### src/rtl/alu_exec_unit.sv
// ALU execute stage: ALUOp/func decode, registered single-cycle results, and an
// iterative unsigned multiply/divide engine writing HI/LO, with valid/ready on both sides.
module alu_exec_unit #(
  parameter int unsigned WIDTH     = 32,
  parameter bit          MULDIV_EN = 1'b1,
  localparam int unsigned SHAMT_W  = $clog2(WIDTH)
) (
  input  logic               i_clk,
  input  logic               i_rst_n,
  input  logic               i_in_valid,
  output logic               o_in_ready,
  input  logic [2:0]         i_alu_op,
  input  logic [5:0]         i_func,
  input  logic [SHAMT_W-1:0] i_shamt,
  input  logic [WIDTH-1:0]   i_a,
  input  logic [WIDTH-1:0]   i_b,
  output logic               o_out_valid,
  input  logic               i_out_ready,
  output logic [WIDTH-1:0]   o_result,
  output logic               o_zero,
  output logic               o_illegal,
  output logic               o_busy
);

  localparam logic [1:0] ST_IDLE = 2'd0;
  localparam logic [1:0] ST_MUL  = 2'd1;
  localparam logic [1:0] ST_DIV  = 2'd2;

  localparam logic [3:0] OP_ADD   = 4'd0;
  localparam logic [3:0] OP_SUB   = 4'd1;
  localparam logic [3:0] OP_OR    = 4'd2;
  localparam logic [3:0] OP_AND   = 4'd3;
  localparam logic [3:0] OP_SLT   = 4'd4;
  localparam logic [3:0] OP_NOR   = 4'd5;
  localparam logic [3:0] OP_SLL   = 4'd6;
  localparam logic [3:0] OP_SRL   = 4'd7;
  localparam logic [3:0] OP_MFHI  = 4'd8;
  localparam logic [3:0] OP_MFLO  = 4'd9;
  localparam logic [3:0] OP_MULTU = 4'd10;
  localparam logic [3:0] OP_DIVU  = 4'd11;

  logic [1:0]         r_state;
  logic [SHAMT_W-1:0] r_cnt;
  logic [2*WIDTH-1:0] r_acc;
  logic [WIDTH-1:0]   r_opnd;
  logic [WIDTH-1:0]   r_hi;
  logic [WIDTH-1:0]   r_lo;
  logic               r_out_valid;
  logic [WIDTH-1:0]   r_result;
  logic               r_zero;
  logic               r_illegal;

  logic [3:0]         w_op;
  logic               w_ill;
  logic               w_is_md;
  logic               w_accept;
  logic               w_last;
  logic [WIDTH-1:0]   w_alu;
  logic [WIDTH:0]     w_mul_sum;
  logic [2*WIDTH-1:0] w_mul_next;
  logic [WIDTH:0]     w_div_trial;
  logic [WIDTH:0]     w_div_diff;
  logic [2*WIDTH-1:0] w_div_next;
  logic [2*WIDTH-1:0] w_md_next;

  always_comb begin
    w_op  = OP_ADD;
    w_ill = 1'b0;
    case (i_alu_op)
      3'b000: w_op = OP_ADD;
      3'b010: w_op = OP_SUB;
      3'b011: w_op = OP_OR;
      3'b100: w_op = OP_AND;
      3'b101: w_op = OP_SLT;
      3'b001: begin
        case (i_func)
          6'd32: w_op = OP_ADD;
          6'd34: w_op = OP_SUB;
          6'd37: w_op = OP_OR;
          6'd36: w_op = OP_AND;
          6'd42: w_op = OP_SLT;
          6'd39: w_op = OP_NOR;
          6'd0:  w_op = OP_SLL;
          6'd2:  w_op = OP_SRL;
          6'd25: begin w_op = OP_MULTU; w_ill = !MULDIV_EN; end
          6'd27: begin w_op = OP_DIVU;  w_ill = !MULDIV_EN; end
          6'd16: begin w_op = OP_MFHI;  w_ill = !MULDIV_EN; end
          6'd18: begin w_op = OP_MFLO;  w_ill = !MULDIV_EN; end
          default: w_ill = 1'b1;
        endcase
      end
      default: w_ill = 1'b1;
    endcase
  end

  always_comb begin
    w_alu = '0;
    case (w_op)
      OP_ADD:  w_alu = i_a + i_b;
      OP_SUB:  w_alu = i_a - i_b;
      OP_OR:   w_alu = i_a | i_b;
      OP_AND:  w_alu = i_a & i_b;
      OP_NOR:  w_alu = ~(i_a | i_b);
      OP_SLT:  w_alu = {{(WIDTH-1){1'b0}}, ($signed(i_a) < $signed(i_b))};
      OP_SLL:  w_alu = i_b << i_shamt;
      OP_SRL:  w_alu = i_b >> i_shamt;
      OP_MFHI: w_alu = r_hi;
      OP_MFLO: w_alu = r_lo;
      default: w_alu = '0;
    endcase
  end

  assign w_is_md    = !w_ill && ((w_op == OP_MULTU) || (w_op == OP_DIVU));
  assign o_in_ready = (r_state == ST_IDLE) && (!r_out_valid || i_out_ready);
  assign w_accept   = i_in_valid && o_in_ready;
  assign w_last     = (r_cnt == SHAMT_W'(WIDTH - 1));

  // Multiply: multiplier sits in the low half and shifts out as the product shifts in.
  assign w_mul_sum  = {1'b0, r_acc[2*WIDTH-1:WIDTH]} + {1'b0, r_opnd};
  assign w_mul_next = r_acc[0] ? {w_mul_sum, r_acc[WIDTH-1:1]} : {1'b0, r_acc[2*WIDTH-1:1]};

  // Divide: {remainder, dividend/quotient}; a zero divisor yields all-ones quotient, rem = a.
  assign w_div_trial = r_acc[2*WIDTH-1:WIDTH-1];
  assign w_div_diff  = w_div_trial - {1'b0, r_opnd};
  assign w_div_next  = !w_div_diff[WIDTH] ? {w_div_diff[WIDTH-1:0], r_acc[WIDTH-2:0], 1'b1}
                                          : {w_div_trial[WIDTH-1:0], r_acc[WIDTH-2:0], 1'b0};

  assign w_md_next = (r_state == ST_MUL) ? w_mul_next : w_div_next;

  always_ff @(posedge i_clk or negedge i_rst_n) begin
    if (!i_rst_n) begin
      r_state     <= ST_IDLE;
      r_cnt       <= '0;
      r_acc       <= '0;
      r_opnd      <= '0;
      r_hi        <= '0;
      r_lo        <= '0;
      r_out_valid <= 1'b0;
      r_result    <= '0;
      r_zero      <= 1'b1;
      r_illegal   <= 1'b0;
    end else if (w_accept) begin
      if (w_is_md) begin
        r_state     <= (w_op == OP_MULTU) ? ST_MUL : ST_DIV;
        r_cnt       <= '0;
        r_acc       <= {{WIDTH{1'b0}}, ((w_op == OP_MULTU) ? i_b : i_a)};
        r_opnd      <= (w_op == OP_MULTU) ? i_a : i_b;
        r_out_valid <= 1'b0;
        r_illegal   <= 1'b0;
      end else begin
        r_out_valid <= 1'b1;
        r_result    <= w_ill ? '0 : w_alu;
        r_zero      <= w_ill || (w_alu == '0);
        r_illegal   <= w_ill;
      end
    end else if (r_state != ST_IDLE) begin
      r_acc <= w_md_next;
      r_cnt <= r_cnt + 1'b1;
      if (w_last) begin
        r_state     <= ST_IDLE;
        r_hi        <= w_md_next[2*WIDTH-1:WIDTH];
        r_lo        <= w_md_next[WIDTH-1:0];
        r_out_valid <= 1'b1;
        r_result    <= w_md_next[WIDTH-1:0];
        r_zero      <= (w_md_next[WIDTH-1:0] == '0);
        r_illegal   <= 1'b0;
      end
    end else if (i_out_ready) begin
      r_out_valid <= 1'b0;
    end
  end

  assign o_out_valid = r_out_valid;
  assign o_result    = r_result;
  assign o_zero      = r_zero;
  assign o_illegal   = r_illegal;
  assign o_busy      = (r_state != ST_IDLE);

endmodule

### config.mk
export PLATFORM = ihp-sg13g2
export DESIGN_NAME = alu_exec_unit
export DESIGN_NICKNAME = d
export VERILOG_FILES = /design/src/rtl/alu_exec_unit.sv
export SDC_FILE = /design/constraint.sdc
export NUM_CORES = 1
export LEC_CHECK = 0
export BUFFER_PORTS_ARGS = -buffer_cell sg13g2_buf_4
export CORE_UTILIZATION = 50
export DETAILED_ROUTE_END_ITERATION = 8
export MAX_ROUTING_LAYER = Metal4
export PLACE_DENSITY = 0.7
export SYNTH_ARGS = -nofsm -noshare
export SYNTH_HDL_FRONTEND = slang
export SYNTH_SLANG_ARGS = --single-unit
### constraint.sdc
create_clock -name i_clk -period 3.55 [get_ports i_clk]
set_clock_uncertainty 0.15 [all_clocks]
set_input_delay 0.71 -clock i_clk [delete_from_list [all_inputs] [get_ports i_clk]]
set_output_delay 0.71 -clock i_clk [all_outputs]
set_load 0.01 [all_outputs]
==> impl_metrics.csv <==
group,metric,value,unit
outcome,run_status,"finished, final reports clean",
hold_path,worstHoldStart,"o_result[4]",
clock_network,cts_root_buf,"buf_16",
power,leakage,2.466,µW
floorplan,die_y,321.6,µm
synthesis,syn_area,41070,µm²
power,powerDensity,236.6,nW/µm²
synthesis,synth_fp_nets,3280,
clock_network,clkTransAtPathRegs,30,ps
layout,nNetsFinal,3645,
drt,routed_via_density,7.399,
drt,drc,0,
drt,vias,26370,
grt,grt_max_degree,9,
layout,n_antenna_cell,0,
sta,relSlewSlack,79.46,%
power,ir_worst_vdd,5.724,mV
sta,hold_viol_final,0,
critical_path,rr_worst_depth,19,
clock_network,cts_made_buffers,31,
drt,drt_wl_total,123100,µm
critical_path,crit_arrival,3440,ps
run,drv_cap,0,
drt,initialDrtViolationCount,2403,
placement,place.gp.congestion,0.7475,
hold_path,min_to,"o_result[4]",
clock_network,h-tree-depth,2,
floorplan,fp.coreArea,81100,µm²
synthesis,synth_seq_area_share,24.10,%
synthesis,ys_ff_latch,202,
sta,period_needed,3470,ps
critical_path,startpoint_type,"primary input",
drt,drtAntennaViolNets,0,
grt,antenna_found_initial,0,
sta,setup_viol,0,
critical_path,path_max_fanout,8,
floorplan,start_util,50.64,%
sta,max_freq,288.2,MHz
clock_network,clk-insertion-delay-late,250,ps
layout,final_util,56.44,%
clock_network,clockBufferDepth,3,
hold_path,holdPathStages,2,
placement,dpl_worst_slack,-165.4,ps
sta,slew_violations,0,
placement,portBuffers,118,
floorplan,rows,75,
grt,grt_usage,20.85,%
layout,drive_above_1_share,7.856,%
clock_network,cts_tree,"built",
critical_path,reg2reg_slack,250,ps
sta,rsz0062_at_grt,"no",
clock_network,numClockSinks,202,
floorplan,die_area,103400,µm²
sta,worst_pin_slew,515.0,ps
synthesis,ys.flop_type,"dfrbpq_1",
hold_path,min_path_type,"reg2reg",
sta,period_share,97.74,%
floorplan,die_x,321.6,µm
placement,dp_hpwl,102200,µm
floorplan,taps,0,
layout,area_delta_synth_final,11.45,%
drt,dr.pass1.iters,5,
floorplan,io_pins,119,
grt,grt_pass1_wl,184000,µm
grt,first_global_vias,25110,
synthesis,ys_warn_count,1,
critical_path,endpoint_kind,"register",
critical_path,regToRegEndpoint,"r_acc[32]",
sta,worst_slack,80.41,ps
critical_path,crit-reg2reg-launch,"r_acc[31]",
synthesis,synth_area_per_cell,12.84,µm²
synthesis,netlist_instances,3198,
critical_path,required,3520,ps
sta,drv_fanout,0,
grt,grt_overflow,0,
synthesis,synth.distinct_cells,41,
critical_path,critPathKind,"in2reg",
drt,wire_per_inst,34.55,µm
==> sequential cells by signal (all words and copies together) (netlist names) <==
name / flops
r_lo: 32
r_cnt: 5
o_zero: 1
o_out_valid: 1
r_acc: 64
r_hi: 32
o_illegal: 1
r_state: 2
r_opnd: 32
o_result: 32
==> cell families after synthesis <==
family | share of synthesized area (%)
AO/OA/AOI/OAI | 22.69
XOR/XNOR | 5.832
buffers and inverters | 10.60
flip-flops | 24.10
multiplexers | 12.77
AND/OR/NAND/NOR | 24.01
==> stage by stage <==
| step | total power, µW | TNS [ps] | cells | cell area, µm² | hold WS, ps |
|---|---|---|---|---|---|
| 5_1_grt | 11310 | 0 | 3564 | 45770 | 156.5 |
| 3_5_place_dp | 8582 | -327.7 | 3527 | 44190 | 129.5 |
| 3_3_place_gp | 8468 | -64.69 | 3526 | 44180 | 123.3 |
| 4_1_cts | 10710 | 0 | 3561 | 45730 | 137.5 |
| 2_1_floorplan | 7268 | 0 | 3198 | 41070 | 112.6 |
| 6_report | 10830 | 0 | 3564 | 45770 | 135.8 |
==> metal layers <==
layer | vias up | wire [µm] | track usage [%]
Metal5 | - | 0 | -
Metal4 | 0 | 11610 | 0.9429
Metal3 | 1671 | 58120 | 25.36
Metal2 | 12540 | 53400 | 35.08
Metal1 | 12160 | - | -
==> area by class of cell <==
type	count	area, µm²
Clock buffer	34	1542
Fill cell	4587	35330
Inverter	128	702.2
Multi-Input combinational cell	2453	26840
Sequential cell	202	9896
Timing Repair Buffer	747	6795
==> critical path, cell delays in order <==
cell and delay [ps]:
buf_4 90, buf_4 110, inv_1 80, buf_1 180, mux2_1 210, mux2_1 150, mux2_1 150, buf_2 90
a21oi_1 110, nor2_1 60, a221oi_1 210, and3_1 210, o21ai_1 60, nor3_1 160, a21oi_1 70, a221oi_1 250
and4_1 200, nand4_1 140, nor3_2 110, a221oi_1 80
==> cells in the final DEF (no fill, tap or decap), drive strengths merged, types with 36 or more instances in the layout <==
cell    Yosys  layout
buf       415     781
o21ai     357     357
nand2     314     314
a21oi     303     303
nor2      282     282
dfrbpq    202     202
mux2      163     163
inv       128     128
a22oi     122     122
xnor2     120     120
nand3     118     118
a221oi     99      99
nor3       74      74
and2       70      70
mux4       60      60
nand2b     58      58
nor2b      51      51
xor2       45      45
a21o       43      43
nor4       39      39
or2        36      36
==> report_power, final <==
group / total, µW / internal, µW / switching, µW
registers: 4380 / 3890 / 490
logic: 4320 / 1810 / 2510
clock network: 2120 / 1390 / 729
total: 10800 / 7090 / 3730
==> repair_timing <==
item / 4_1_cts / 5_1_grt
resized for setup: 0 / 3
setup buffers: 0 / 3
setup endpoints to repair: 0 / 19
hold buffers: 0 / 0
==> cells in the mapped netlist, types with 34 or more instances <==
master    count  area (µm²)
o21ai_1     357        3239
nand2_1     313        2272
a21oi_1     299        2713
buf_1       295        2141
nor2_1      281        2039
dfrbpq_1    202        9896
mux2_1      163        2957
inv_1       125       680.4
a22oi_1     122        1324
xnor2_1     120        1742
nand3_1     118        1070
a221oi_1     99        1437
buf_2        72       653.2
and2_1       70       635.0
nor3_1       62       562.5
mux4_1       60        2286
nand2b_1     56       508.0
nor2b_1      50       453.6
xor2_1       45       653.2
a21o_1       42       533.4
or2_1        36       326.6
nor4_1       34       370.1
==> how the worst max path moves through the flow <==
stage	start	endpoint	slack, ps	depth (start not counted)
floorplan	i_shamt[0]	o_zero	90	16
global placement	i_b[1]	o_zero	-50	19
detailed placement	i_b[6]	o_zero	-170	20
CTS	i_b[6]	o_zero	130	20
global route	r_acc[31]	r_acc[32]	6	19
finish	i_shamt[0]	o_zero	80	20
Note: power is estimated with default switching activity, not from simulation.
